File: config.mk
export PLATFORM = asap7
export DESIGN_NAME = stall_flush_ctrl
export DESIGN_NICKNAME = d
export VERILOG_FILES = /design/src/rtl/pipe_ctrl_pkg.sv /design/src/rtl/sat_counter.sv /design/src/rtl/stall_flush_ctrl.sv
export SDC_FILE = /design/constraint.sdc
export NUM_CORES = 1
export LEC_CHECK = 0
export ABC_AREA = 1
export BUFFER_PORTS_ARGS = -buffer_cell BUFx2_ASAP7_75t_R
export CAP_MARGIN = 20
export CORE_UTILIZATION = 40
export CORNER = BC
export DETAILED_ROUTE_END_ITERATION = 8
export PLACE_DENSITY_LB_ADDON = 0.12
export SLEW_MARGIN = 20
export SYNTH_ARGS = -nofsm -noshare
export SYNTH_HDL_FRONTEND = slang
export SYNTH_SLANG_ARGS = --single-unit
export TNS_END_PERCENT = 100
File: constraint.sdc
# times in ps, capacitances in fF
create_clock -name clk -period 210 [get_ports clk]
set_input_delay 10.5 -clock clk [delete_from_list [all_inputs] [get_ports clk]]
set_output_delay 10.5 -clock clk [all_outputs]
set_load 0.5 [all_outputs]
File: src/rtl/pipe_ctrl_pkg.sv
// Shared types and constants for the pipeline stall/flush controller.
package pipe_ctrl_pkg;

  localparam int unsigned CNT_W = 32;

  typedef enum logic [1:0] {
    RUN      = 2'd0,
    LU_STALL = 2'd1,
    MEM_WAIT = 2'd2,
    HALT     = 2'd3
  } ctrl_state_e;

  // Per-cycle control bundle driven toward the pipeline registers.
  typedef struct packed {
    logic pc_en;
    logic if_id_en;
    logic ex_mem_en;
    logic if_id_flush;
    logic id_ex_bubble;
    logic halted;
  } ctrl_out_t;

  // Free-running pipeline: every stage advances, nothing squashed.
  function automatic ctrl_out_t run_outs();
    ctrl_out_t o;
    o              = '0;
    o.pc_en        = 1'b1;
    o.if_id_en     = 1'b1;
    o.ex_mem_en    = 1'b1;
    return o;
  endfunction

endpackage

File: src/rtl/sat_counter.sv
// Saturating event counter; holds at all-ones instead of wrapping.
module sat_counter
  import pipe_ctrl_pkg::*;
(
  input  logic             clk,
  input  logic             rst,
  input  logic             inc,
  output logic [CNT_W-1:0] count
);

  always_ff @(posedge clk) begin
    if (rst) begin
      count <= '0;
    end else if (inc && (count != {CNT_W{1'b1}})) begin
      count <= count + CNT_W'(1);
    end
  end

endmodule

File: src/rtl/stall_flush_ctrl.sv
// Pipeline hazard controller: load-use stall, branch flush, memory freeze,
// syscall halt, plus saturating performance counters.
module stall_flush_ctrl
  import pipe_ctrl_pkg::*;
(
  input  logic             clk,
  input  logic             rst,
  input  logic             nop_lock_id,
  input  logic             branch_taken_ex,
  input  logic             syscall_halt_id,
  input  logic             resume,
  input  logic             mem_ready,
  output logic             pc_en,
  output logic             if_id_en,
  output logic             ex_mem_en,
  output logic             if_id_flush,
  output logic             id_ex_bubble,
  output logic             halted,
  output logic [CNT_W-1:0] stall_cnt,
  output logic [CNT_W-1:0] bubble_cnt,
  output logic [CNT_W-1:0] flush_cnt
);

  ctrl_state_e state_q, state_d;
  ctrl_state_e ret_q, ret_d;
  ctrl_state_e eff_state;
  ctrl_out_t   ctl;

  always_ff @(posedge clk) begin
    if (rst) begin
      state_q <= RUN;
      ret_q   <= RUN;
    end else begin
      state_q <= state_d;
      ret_q   <= ret_d;
    end
  end

  // A memory wait is transparent: once it ends, decisions resume as in the
  // state the wait interrupted.
  assign eff_state = (state_q == MEM_WAIT) ? ret_q : state_q;

  always_comb begin
    ctl     = '0;
    state_d = state_q;
    ret_d   = ret_q;

    if (rst) begin
      ctl.if_id_flush  = 1'b1;
      ctl.id_ex_bubble = 1'b1;
      state_d          = RUN;
      ret_d            = RUN;
    end else if (state_q == HALT) begin
      if (resume) begin
        ctl     = run_outs();
        state_d = RUN;
      end else begin
        ctl.ex_mem_en    = 1'b1;
        ctl.id_ex_bubble = 1'b1;
        ctl.halted       = 1'b1;
      end
    end else if (!mem_ready) begin
      state_d = MEM_WAIT;
      ret_d   = (state_q == MEM_WAIT) ? ret_q : state_q;
    end else if (syscall_halt_id) begin
      // halted rises with the entry cycle so it tracks the bubbles issued.
      ctl.ex_mem_en    = 1'b1;
      ctl.id_ex_bubble = 1'b1;
      ctl.halted       = 1'b1;
      state_d          = HALT;
    end else if (branch_taken_ex) begin
      ctl              = run_outs();
      ctl.if_id_flush  = 1'b1;
      ctl.id_ex_bubble = 1'b1;
      state_d          = RUN;
    end else if (nop_lock_id && (eff_state == RUN)) begin
      ctl.ex_mem_en    = 1'b1;
      ctl.id_ex_bubble = 1'b1;
      state_d          = LU_STALL;
    end else begin
      ctl     = run_outs();
      state_d = RUN;
    end
  end

  assign pc_en        = ctl.pc_en;
  assign if_id_en     = ctl.if_id_en;
  assign ex_mem_en    = ctl.ex_mem_en;
  assign if_id_flush  = ctl.if_id_flush;
  assign id_ex_bubble = ctl.id_ex_bubble;
  assign halted       = ctl.halted;

  sat_counter u_stall_cnt (
    .clk   (clk),
    .rst   (rst),
    .inc   (!ctl.pc_en),
    .count (stall_cnt)
  );

  sat_counter u_bubble_cnt (
    .clk   (clk),
    .rst   (rst),
    .inc   (ctl.id_ex_bubble),
    .count (bubble_cnt)
  );

  sat_counter u_flush_cnt (
    .clk   (clk),
    .rst   (rst),
    .inc   (ctl.if_id_flush),
    .count (flush_cnt)
  );

endmodule

== Yosys cells after proc, flatten, opt, wreduce, memory -nomap -nowiden ==
Cells that the tools add are included.

* Add/subtract/negate cells: 3
* Equality and inequality tests: 6
* Multiplexer cells: 21
* Bitwise logic cells: 2
* Reductions and logical operators: 7

{| class="wikitable"
|+ Operators with widths
! kind !! number
|-
| 32-bit by 1-bit adder with 32-bit output (second input constant) || 3
|-
| 32-bit != test (second input constant) || 3
|-
| 2-bit two-way mux || 11
|-
| 6-bit two-way mux || 3
|-
| 1-bit two-way mux || 6
|-
| 2-bit == test (second input constant) || 2
|-
| 1-bit logical AND || 4
|-
| 3-bit two-way mux || 1
|-
| 2-bit logical NOT || 1
|-
| 2-bit != test (second input constant) || 1
|-
| 1-bit inverter || 2
|-
| 2-bit AND reduction || 1
|-
| 1-bit logical NOT || 1
|}

* Register bits: 100
* Input bits: 7
* Output and inout bits: 102
* Logic and storage cells: 44

== Depth between registers and ports, before layout ==
Gate-level depths: netlist (run 1).

* Depth after elaboration: 12
* Gate-level depth with buffers: 11
* Mapped depth without buffers: 11

== Cells and area by module ==
A second synthesis (run 1) with hierarchy kept.

* Cell total of the unflattened synthesis: 980
* Area, all modules: 110.458 um^2

{| class="wikitable"
|+ By module, submodules not included
! module !! instances !! cells each !! area each (um^2) !! seq. area each (um^2)
|-
| sat_counter || 3 || 314 || 35.386 || 9.331
|-
| stall_flush_ctrl || 1 || 38 || 4.301 || 1.166
|}

== Worst setup path before layout (run 1) ==
Ideal clock, no wire load.

* Kind: register to register
* From: register u_stall_cnt.count[0]
* To: register u_stall_cnt.count[9]
* Library setup time: 10.6 ps
* Arrival time: 226.8 ps
* Data required time: 199.4 ps
* Slack: -27.3 ps
* Cell stages (with the launch flop): 11
* Buffers on the path: 1
* Period minus slack after synthesis: 237.3 ps
* Path through: DFFHQNx1 NOR2x2 NAND2x2 NOR2x2 NAND3x2 NOR2x2 NAND2x2 NAND2x2 BUFx6f OAI21x1 NOR2x2

* Cells in the longest elaborated chain, start to end: 2
* Elaborated cells on any way between the ends: 3
* Those cells by class: 1 x add/sub; 1 x eq/ne; 1 x reduce/logical

{| class="wikitable"
|+ Ends and longest elaborated chain
! item !! line !! text
|-
| from (decl) || sat_counter.sv:8 || <nowiki>output logic [CNT_W-1:0] count</nowiki>
|-
| from (signal assigned) || sat_counter.sv:15 || <nowiki>count <= count + CNT_W'(1);</nowiki>
|-
| parallel branches: the longest is 2 deep, another holds 32-bit by 1-bit adder with 32-bit output || - ||
|}

Parallel ways; which one is timed is not known.
A chain may end at the register's enable or synchronous reset.

== Final worst setup path (run 1) ==
* From: register u_bubble_cnt.count[10]
* To: register u_bubble_cnt.count[7]

* Cells in the longest elaborated chain, start to end: 2

{| class="wikitable"
|+ Ends and longest elaborated chain
! item !! line !! text
|-
| from (decl) || sat_counter.sv:8 ||
|-
| from (signal assigned) || sat_counter.sv:15 ||
|-
| 32-bit != test || sat_counter.sv:14 || <nowiki>end else if (inc && (count != {CNT_W{1'b1}})) begin</nowiki>
|-
| 1-bit logical AND || sat_counter.sv:14 ||
|}

No other way between the ends.

==> results of run 1 <==
repair_timing:
action                     4_1_cts  5_1_grt
setup buffers                   17       30
pin swaps                       23       48
setup endpoints to repair       27       79
hold endpoints to repair        11        0
hold buffers                     8        0
gates cloned                     1        3
gates resized for setup         28       26
tightest hold or removal path: stages:
cell     delay (ps)
BUFx2            11
BUFx2            14
INVx1            10
NAND2x1           9
AND3x1           11
placed cells by master (no fill, tap or decap), types with 14 or more instances in the layout:
cell type    n
XOR2x2      14
NOR2x2      14
BUFx3      164
AOI21x1     80
DFFHQNx1    99
OAI21x1     38
AO21x1      35
NAND2x1     88
NOR2x1     109
NAND2x2     30
AND2x2      41
OA21x2      15
INVx2       16
BUFx6f      29
NAND3x1     14
INVx1      117
BUFx2      115
AND3x1      41
cells by family after synthesis:
logic type,Yosys count
compound gates,173
xor+xnor,14
buf+inv,159
flops,100
simple gates,368
sequential cells by signal, indices dropped and copies added, names as in the netlist:
signal,flops
u_stall_cnt.count,32
state_q,2
u_bubble_cnt.count,32
ret_q,2
u_flush_cnt.count,32
cells in the mapped netlist, drive strengths merged:
cell,number
OR3,1
NOR2,123
AND2,44
OAI21,38
OA21,15
NOR3,13
OR4,4
AND4,5
BUF,25
OA211,1
AND3,43
OR2,1
NAND2,116
XOR2,14
DFFHQN,100
AO21,35
INV,134
AOI211,4
NAND3,17
AOI21,80
AND5,1
metrics by stage:
| step | hold slack [ps] | utilization, % | power [mW] |
|---|---|---|---|
| CTS | 3.20 | 53.1 | 1.38 |
| finish | 4.67 | 54.9 | 1.38 |
| global route | 3.74 | 54.9 | 1.42 |
| global placement | 35.9 | 50.8 | 0.928 |
| floorplan | 26.1 | - | 0.880 |
| detailed placement | 36.6 | 50.8 | 0.928 |
worst max-delay path by stage:
stage	startpoint	end	slack, ps	cells after the start
2_1_floorplan	u_flush_cnt.count[3]	u_flush_cnt.count[27]	-20	9
4_1_cts	state_q[0]	id_ex_bubble	-5	9
3_5_place_dp	u_bubble_cnt.count[9]	u_bubble_cnt.count[0]	-6	9
6_report	u_bubble_cnt.count[10]	u_bubble_cnt.count[7]	-2	9
3_3_place_gp	state_q[0]	u_bubble_cnt.count[20]	-3	12
5_1_grt	u_bubble_cnt.count[10]	u_bubble_cnt.count[7]	-10	9
where the power goes:
group	internal (mW)	total, mW	switching, mW
registers	0.723	0.731	0.00762
clock network	0.191	0.445	0.253
logic	0.101	0.208	0.107
per-layer routing:
layer  vias up  share of wire, %
M1        3148                 -
M2        3945                42
M3         270                49
M4          84               5.9
M5           0               3.2
M6           0                 0
M7           -                 0
cell type report:
class,count,area share (%)
clock buffer,12,1.21
clock inverter,3,0.172
inverter,134,4.81
multi-input combinational,557,46.9
sequential,100,22.9
tap,112,2.56
timing repair buffer,309,21.4
==> results_dict.tcl, run 1 <==
set metrics [dict create \
    status "finished with violations" \
    violations "negative setup slack" \
    nFillCells 1364 \
    synth_fa_ha_area_share_pct 0 \
    portBuffers 108 \
    grt_pass1_wl_mm 3.22 \
    min_from "mem_ready" \
    seqCellArea_um2 29.2 \
    dp.cells 1153 \
    synthCells 814 \
    wl_mm 2.02 \
    critPathBufInv 1 \
    synth_simple_gate_area_share_pct 38.2 \
    synth_largest_area_cell "DFFHQNx1" \
    synth_cell_types 29 \
    root_buffer "BUFx4" \
    cts_buffers 9 \
    tritoncts "done" \
    m3RoutedLength_um 982 \
    die_area_um2 303 \
    worstHoldPathType "in -> reg" \
    arrival_ps 257 \
    ys_ff_latch 100 \
    r2r_setup_slack_ps -2 \
    synth_area_um2 95.0 \
    grt.overflow.total 0 \
    m4_usage_pct 1.73 \
    synth-xor-area-share_pct 2.36 \
    grt_use_m2_pct 19.2 \
    pre_cts_slack_ps -6.22 \
    hold_violations 0 \
    drive_above_1_share_pct 42.1 \
    drc 0 \
    place_congestion 0.547 \
    rr_worst_depth 9 \
    fin_ws_ps -1.74 \
    holdPathEnd "ret_q[1]" \
    hold_depth 5 \
    grt_util_m3_pct 16.1 \
    finalNetCount 1118 \
    ir_drop_mv 5.31 \
    ys.warnings.count 1 \
    worstMarginPinSlew_ps 140 \
    vias_per_cell 6.07 \
    netlist.area_leader.share_pct 30.7 \
    path_class "reg -> reg" \
    fin_crit_ps 212 \
    cp-start-kind "flop" \
    post-route-period-util_pct 101 \
    cp_top_family "simple AND/OR/NAND/NOR gates" \
    track_usage_pct 8.09 \
    setup_tns_ps -3.31 \
    rsz0062_at_grt "yes" \
    r2r-start "u_bubble_cnt.count[10]" \
    crit_path_end_kind "flop" \
    max_freq_mhz 4720 \
    grt_max_degree 46 \
    power.density_nw_per_um2 10900 \
    cp.required_ps 255 \
    dr.pass1.iters 4 \
    fp.dieH_um 17.4 \
    worst_path_largest_cell_delay_ps 44 \
    wl_m4_um 120 \
    final-max-slew-violation-count 0 \
    cellLeakagePower_nw 91.8 \
    synth_compound_area_share_pct 20.2 \
    cp_cell_sequence "NOR2x1, NAND3x1, NOR2x1, NAND2x2, NOR2x2, NAND2x2, BUFx6f, AO21x1, AND3x1" \
    finalSetupViolCount 3 \
    multi_input_area_um2 59.8 \
    crit_slowest_cell "DFFHQNx1" \
    clk_pin_slew_worst_paths_ps 24 \
    io_pins 109 \
    htree_num_levels 3 \
    synth_fp_nets 821 \
    grt_pass1_vias 7012 \
    rows 56 \
    die_x_um 17.4 \
    core_area_um2 232 \
    diodes 0 \
    ant_nets 0 \
    dp_hpwl_mm 1.58 \
    r2r_end "u_bubble_cnt.count[7]" \
    place_area_um2 118 \
    max_cap_viol_count 0 \
    drt_iter0_drc 60 \
    synth_comb_area_leader "simple AND/OR/NAND/NOR gates" \
    worst_slew_margin_rel_pct 56.2 \
    final_cell_area_um2 127 \
    syn_to_final_growth_pct 34.1 \
    vias 7447 \
    drt-wirelength-per-cell_um 1.65 \
    layout.cells.non_filler 1227 \
    clockBufferDepth 2 \
    grt-busiest-layer "M2" \
    clk_latency_ps 51 \
    synth-seq-area-share_pct 30.7 \
    start_util_pct 41.0 \
    yosys-top-cells-area "DFFHQNx1, NOR2x1, NAND2x1" \
    cts_sinks 100 \
    drt-m2-wl_um 855 \
    finClkSkew_ps 4.77 \
    critPathMaxFanout 7 \
    avgSynthCellArea_um2 0.117 \
]
(Power assumes the default switching activity.)
==> run 2, diff against run 1 <==
Settings changed: CORE_UTILIZATION 40 to 30.
==> results_dict.tcl, run 2 (synthesis results as in run 1) <==
set metrics [dict create \
    hold_violations 0 \
    clk_pin_slew_worst_paths_ps 24 \
    cp_top_family "simple AND/OR/NAND/NOR gates" \
    final_common_cell "BUFx3" \
    clkPwrFrac_pct 33.6 \
    wl_mm 2.23 \
    setup_tns_ps -65.7 \
    root_buffer "BUFx4" \
    vias_per_cell 5.96 \
    grt_pass1_wl_mm 3.55 \
    diodes 0 \
    final_cell_area_um2 132 \
    cellLeakagePower_nw 97.4 \
    path_class "reg -> reg" \
    cp-start-kind "flop" \
    drt-wirelength-per-cell_um 1.77 \
    cp_cell_sequence "NOR2x1, NAND3x1, NOR2x1, NAND2x2, BUFx6f, NOR3x2, NOR2x2, BUFx6f, AOI21x1, NOR3x1" \
    fin_ws_ps -7.08 \
    seqPwrFrac_pct 50.7 \
    top_regs "u_bubble_cnt.count x32, u_flush_cnt.count x32, u_stall_cnt.count x32" \
    htree_num_levels 3 \
    cp.required_ps 249 \
    dp_hpwl_mm 1.74 \
    sw_frac_of_total_pct 26.3 \
    grt_pass1_vias 7227 \
    p_comb_share_pct 15.7 \
    status "finished with violations" \
    crit_slowest_cell "DFFHQNx1" \
    power.density_nw_per_um2 10900 \
    core_area_um2 312 \
    worst_slew_margin_rel_pct 57.4 \
    ir_drop_mv 2.82 \
    final-max-slew-violation-count 0 \
    grt_max_degree 34 \
    cts_buffers 9 \
    fin_hold_ws_ps 2.42 \
    drt_iter0_drc 84 \
    worstMarginPinSlew_ps 136 \
    arrival_ps 256 \
    critPathMaxFanout 7 \
    place_area_um2 120 \
    p_sw_mw 0.378 \
    dr.pass1.iters 3 \
    place_congestion 0.554 \
    vias 7500 \
    fin_crit_ps 217 \
    critPathBufInv 2 \
    clk_latency_ps 51 \
    fp.dieH_um 19.8 \
    tritoncts "done" \
    cts_sinks 100 \
    post-route-period-util_pct 103 \
    drive_above_1_share_pct 44.1 \
    finalSetupViolCount 21 \
    ant_nets 0 \
    rsz0062_at_grt "yes" \
    portBuffers 108 \
    max_cap_viol_count 0 \
    die_area_um2 392 \
    final_cell_mix "BUFx3, INVx1, BUFx2, NOR2x1, DFFHQNx1" \
    grt.overflow.total 0 \
    violations "negative setup slack" \
    p_int_mw 1.06 \
    final_util_pct 42.3 \
    io_pins 109 \
    worst_path_largest_cell_delay_ps 43 \
    syn_to_final_growth_pct 38.7 \
    finClkSkew_ps 4.12 \
    die_x_um 19.8 \
    crit_path_end_kind "flop" \
    drc 0 \
    track_usage_pct 7.07 \
    clockBufferDepth 2 \
    start_util_pct 30.5 \
    finalNetCount 1130 \
    max_freq_mhz 4610 \
    rows 65 \
    worstHoldPathType "in -> reg" \
]
-- run 2: changes by cell type in the layout (fill, tap and decap cells not counted), moves of 2 or more --
| cell | change |
|---|---|
| NOR2x2 | +3 |
| BUFx3 | +2 |
| INVx3 | -2 |
| NOR2x1 | -2 |
| BUFx12f | +4 |
| AND2x4 | +3 |
| INVx2 | -2 |
| AND2x2 | -3 |
| BUFx2 | -4 |
| BUFx6f | +11 |
| INVx4 | +2 |
| NAND2x2 | +12 |
| NAND2x1 | -14 |
-- run 2: per-layer routing --
metal  routed length (um)  track usage, %
M4                    108            1.53
M6                      0               0
M3                   1020            13.5
M5                     65            2.11
M7                      0               0
M2                   1040            17.3
-- run 2: layout make-up --
class | instances | area [um2]
Tap cell | 130 | 3.79
Fill cell | 1702 | 180
Multi-Input combinational cell | 556 | 60.8
Clock inverter | 2 | 0.146
Sequential cell | 100 | 29.2
Timing Repair Buffer | 322 | 29.8
Clock buffer | 14 | 1.85
Inverter | 134 | 6.23
-- run 2: final timing paths --
check                                             from                      to  slack [ps]  cells past startpoint
worst max-delay path             u_bubble_cnt.count[9]  u_bubble_cnt.count[29]          -7                     10
worst min-delay path                         mem_ready                ret_q[1]           2                      5
worst max register to register   u_bubble_cnt.count[9]  u_bubble_cnt.count[29]          -7                     10
worst min register to register  u_bubble_cnt.count[19]  u_bubble_cnt.count[19]          36                      1
-- run 2: per-stage QoR --
step	instances	worst slack [ps]	power [mW]
final	1258	-7.08	1.44
after CTS	1227	-10.4	1.43
after detailed placement	1185	-5.70	0.936
after floorplan	814	-19.6	0.880
after global routing	1258	-17.9	1.48
after global placement	1185	-4.52	0.936
-- run 2: power by group through the flow --
stage / sequential, mW / clock, mW / combinational (mW)
2_1_floorplan: 0.762 / 0 / 0.117
3_3_place_gp: 0.760 / 0 / 0.176
3_5_place_dp: 0.760 / 0 / 0.176
4_1_cts: 0.730 / 0.496 / 0.202
5_1_grt: 0.731 / 0.513 / 0.237
6_report: 0.730 / 0.484 / 0.226
-- run 2: repair_timing --
item	in CTS	in global routing
setup endpoints to repair	21	90
endpoints found under the hold margin	4	0
hold buffers	6	0
gates cloned	2	1
pin swaps	13	94
resized for setup	37	71
setup buffers	19	34
-- run 2: worst register-to-register path, stage by stage, from the launching register on --
cell	delay, ps
DFFHQNx1	43
NOR2x1	21
NAND3x1	20
NOR2x1	18
NAND2x2	17
BUFx6f	16
NOR3x2	13
NOR2x2	17
BUFx6f	20
AOI21x1	12
NOR3x1	9
==> run 3, diff against run 2 <==
Settings changed: RECOVER_POWER from default to 25.
==> results_dict.tcl, run 3 (synthesis results as in run 1) <==
set metrics [dict create \
    worstHoldPathType "in -> reg" \
    cellLeakagePower_nw 97.3 \
    max_freq_mhz 4610 \
    worstMarginPinSlew_ps 136 \
    finalNetCount 1130 \
    track_usage_pct 7.07 \
    io_pins 109 \
    worst_slew_margin_rel_pct 57.4 \
    top_regs "u_bubble_cnt.count x32, u_flush_cnt.count x32, u_stall_cnt.count x32" \
    die_x_um 19.8 \
    arrival_ps 256 \
    die_area_um2 392 \
    violations "negative setup slack" \
    core_area_um2 312 \
    hold_violations 0 \
    rsz0062_at_grt "yes" \
    rows 65 \
    rr_worst_depth 10 \
    grt_max_degree 34 \
    fp.dieH_um 19.8 \
    finClkSkew_ps 4.12 \
    htree_num_levels 3 \
    fin_ws_ps -7.08 \
    crit_path_end_kind "flop" \
    grt_pass1_vias 7227 \
    cts_sinks 100 \
    ant_nets 0 \
    ir_drop_mv 2.82 \
    wl_mm 2.23 \
    dp_hpwl_mm 1.74 \
    hold_depth 5 \
    status "finished with violations" \
    drt_iter0_drc 84 \
    diodes 0 \
    nFillCells 1707 \
    clk_pin_slew_worst_paths_ps 24 \
    power.density_nw_per_um2 10900 \
    syn_to_final_growth_pct 38.7 \
    critPathMaxFanout 7 \
    drt-wirelength-per-cell_um 1.77 \
    drc 0 \
    post-route-period-util_pct 103 \
    vias_per_cell 5.96 \
    root_buffer "BUFx4" \
    start_util_pct 30.5 \
    path_class "reg -> reg" \
    layout.cells.non_filler 1258 \
    finalSetupViolCount 20 \
    dr.pass1.iters 3 \
    r2r_setup_slack_ps -7 \
    max_cap_viol_count 0 \
    tritoncts "done" \
    drive_above_1_share_pct 43.8 \
    place_congestion 0.554 \
    finalPower_mw 1.44 \
    cts_buffers 9 \
    cp-start-kind "flop" \
    grt.overflow.total 0 \
    portBuffers 108 \
    clk_latency_ps 51 \
    grt_pass1_wl_mm 3.55 \
    setup_tns_ps -64.0 \
    final-max-slew-violation-count 0 \
    fin_crit_ps 217 \
    dp.cells 1185 \
    final_cell_mix "BUFx3, INVx1, BUFx2, NOR2x1, DFFHQNx1" \
    vias 7501 \
    final_common_cell "BUFx3" \
    clockBufferDepth 2 \
    cp.required_ps 249 \
]
run 3: worst paths after layout:
check / from / endpoint
max: u_bubble_cnt.count[9] / u_bubble_cnt.count[29]
min reg2reg: u_bubble_cnt.count[19] / u_bubble_cnt.count[19]
max reg2reg: u_bubble_cnt.count[9] / u_bubble_cnt.count[29]
min: mem_ready / ret_q[1]
run 3: area by class of cell:
cell class	instances	area, um2	area share, %
clock inverter	2	0.146	0.111
clock buffer	14	1.85	1.41
timing repair buffer	322	29.8	22.6
inverter	134	6.17	4.68
multi-input combinational	556	60.8	46.1
tap	130	3.79	2.88
sequential	100	29.2	22.1
run 3: worst max-delay path, cell delays in order, from the launching register on:
cell and delay, ps:
DFFHQNx1 43, NOR2x1 20, NAND3x1 20, NOR2x1 18
NAND2x2 16, BUFx6f 15, NOR3x2 13, NOR2x2 16
BUFx6f 19, AOI21x1 10, NOR3x1 9
run 3: timing repair:
item                                   4_1_cts  5_1_grt
setup buffers                               19       34
setup endpoints to repair                   21       90
pin swaps                                   13       94
cloned                                       2        1
hold buffers                                 6        0
gates resized for setup                     37       71
endpoints found under the hold margin        4        0
run 3: per-stage QoR:
| stage | hold slack [ps] | utilization [%] | worst slack, ps | cell area [um2] |
|---|---|---|---|---|
| after floorplan | 26.1 | - | -19.6 | 96.2 |
| after global placement | 36.1 | 38.4 | -4.52 | 120 |
| after detailed placement | 36.1 | 38.4 | -5.70 | 120 |
| after CTS | 0.688 | 40.2 | -10.4 | 125 |
| after global routing | 2.44 | 42.2 | -17.9 | 132 |
| final | 2.45 | 42.2 | -7.08 | 132 |
run 3: report_power, final:
part	total [mW]	switching [mW]	internal, mW
clock network	0.484	0.257	0.227
logic	0.226	0.114	0.112
registers	0.730	0.00687	0.723
run 3: metal layers:
metal	track usage, %	share of wire [%]	wire length, um	up-vias
M3	13.5	46	1020	227
M2	17.3	47	1040	4033
M6	0	0	0	0
M4	1.53	4.8	108	69
M7	0	0	0	-
M1	-	-	-	3172
M5	2.11	2.9	65	0
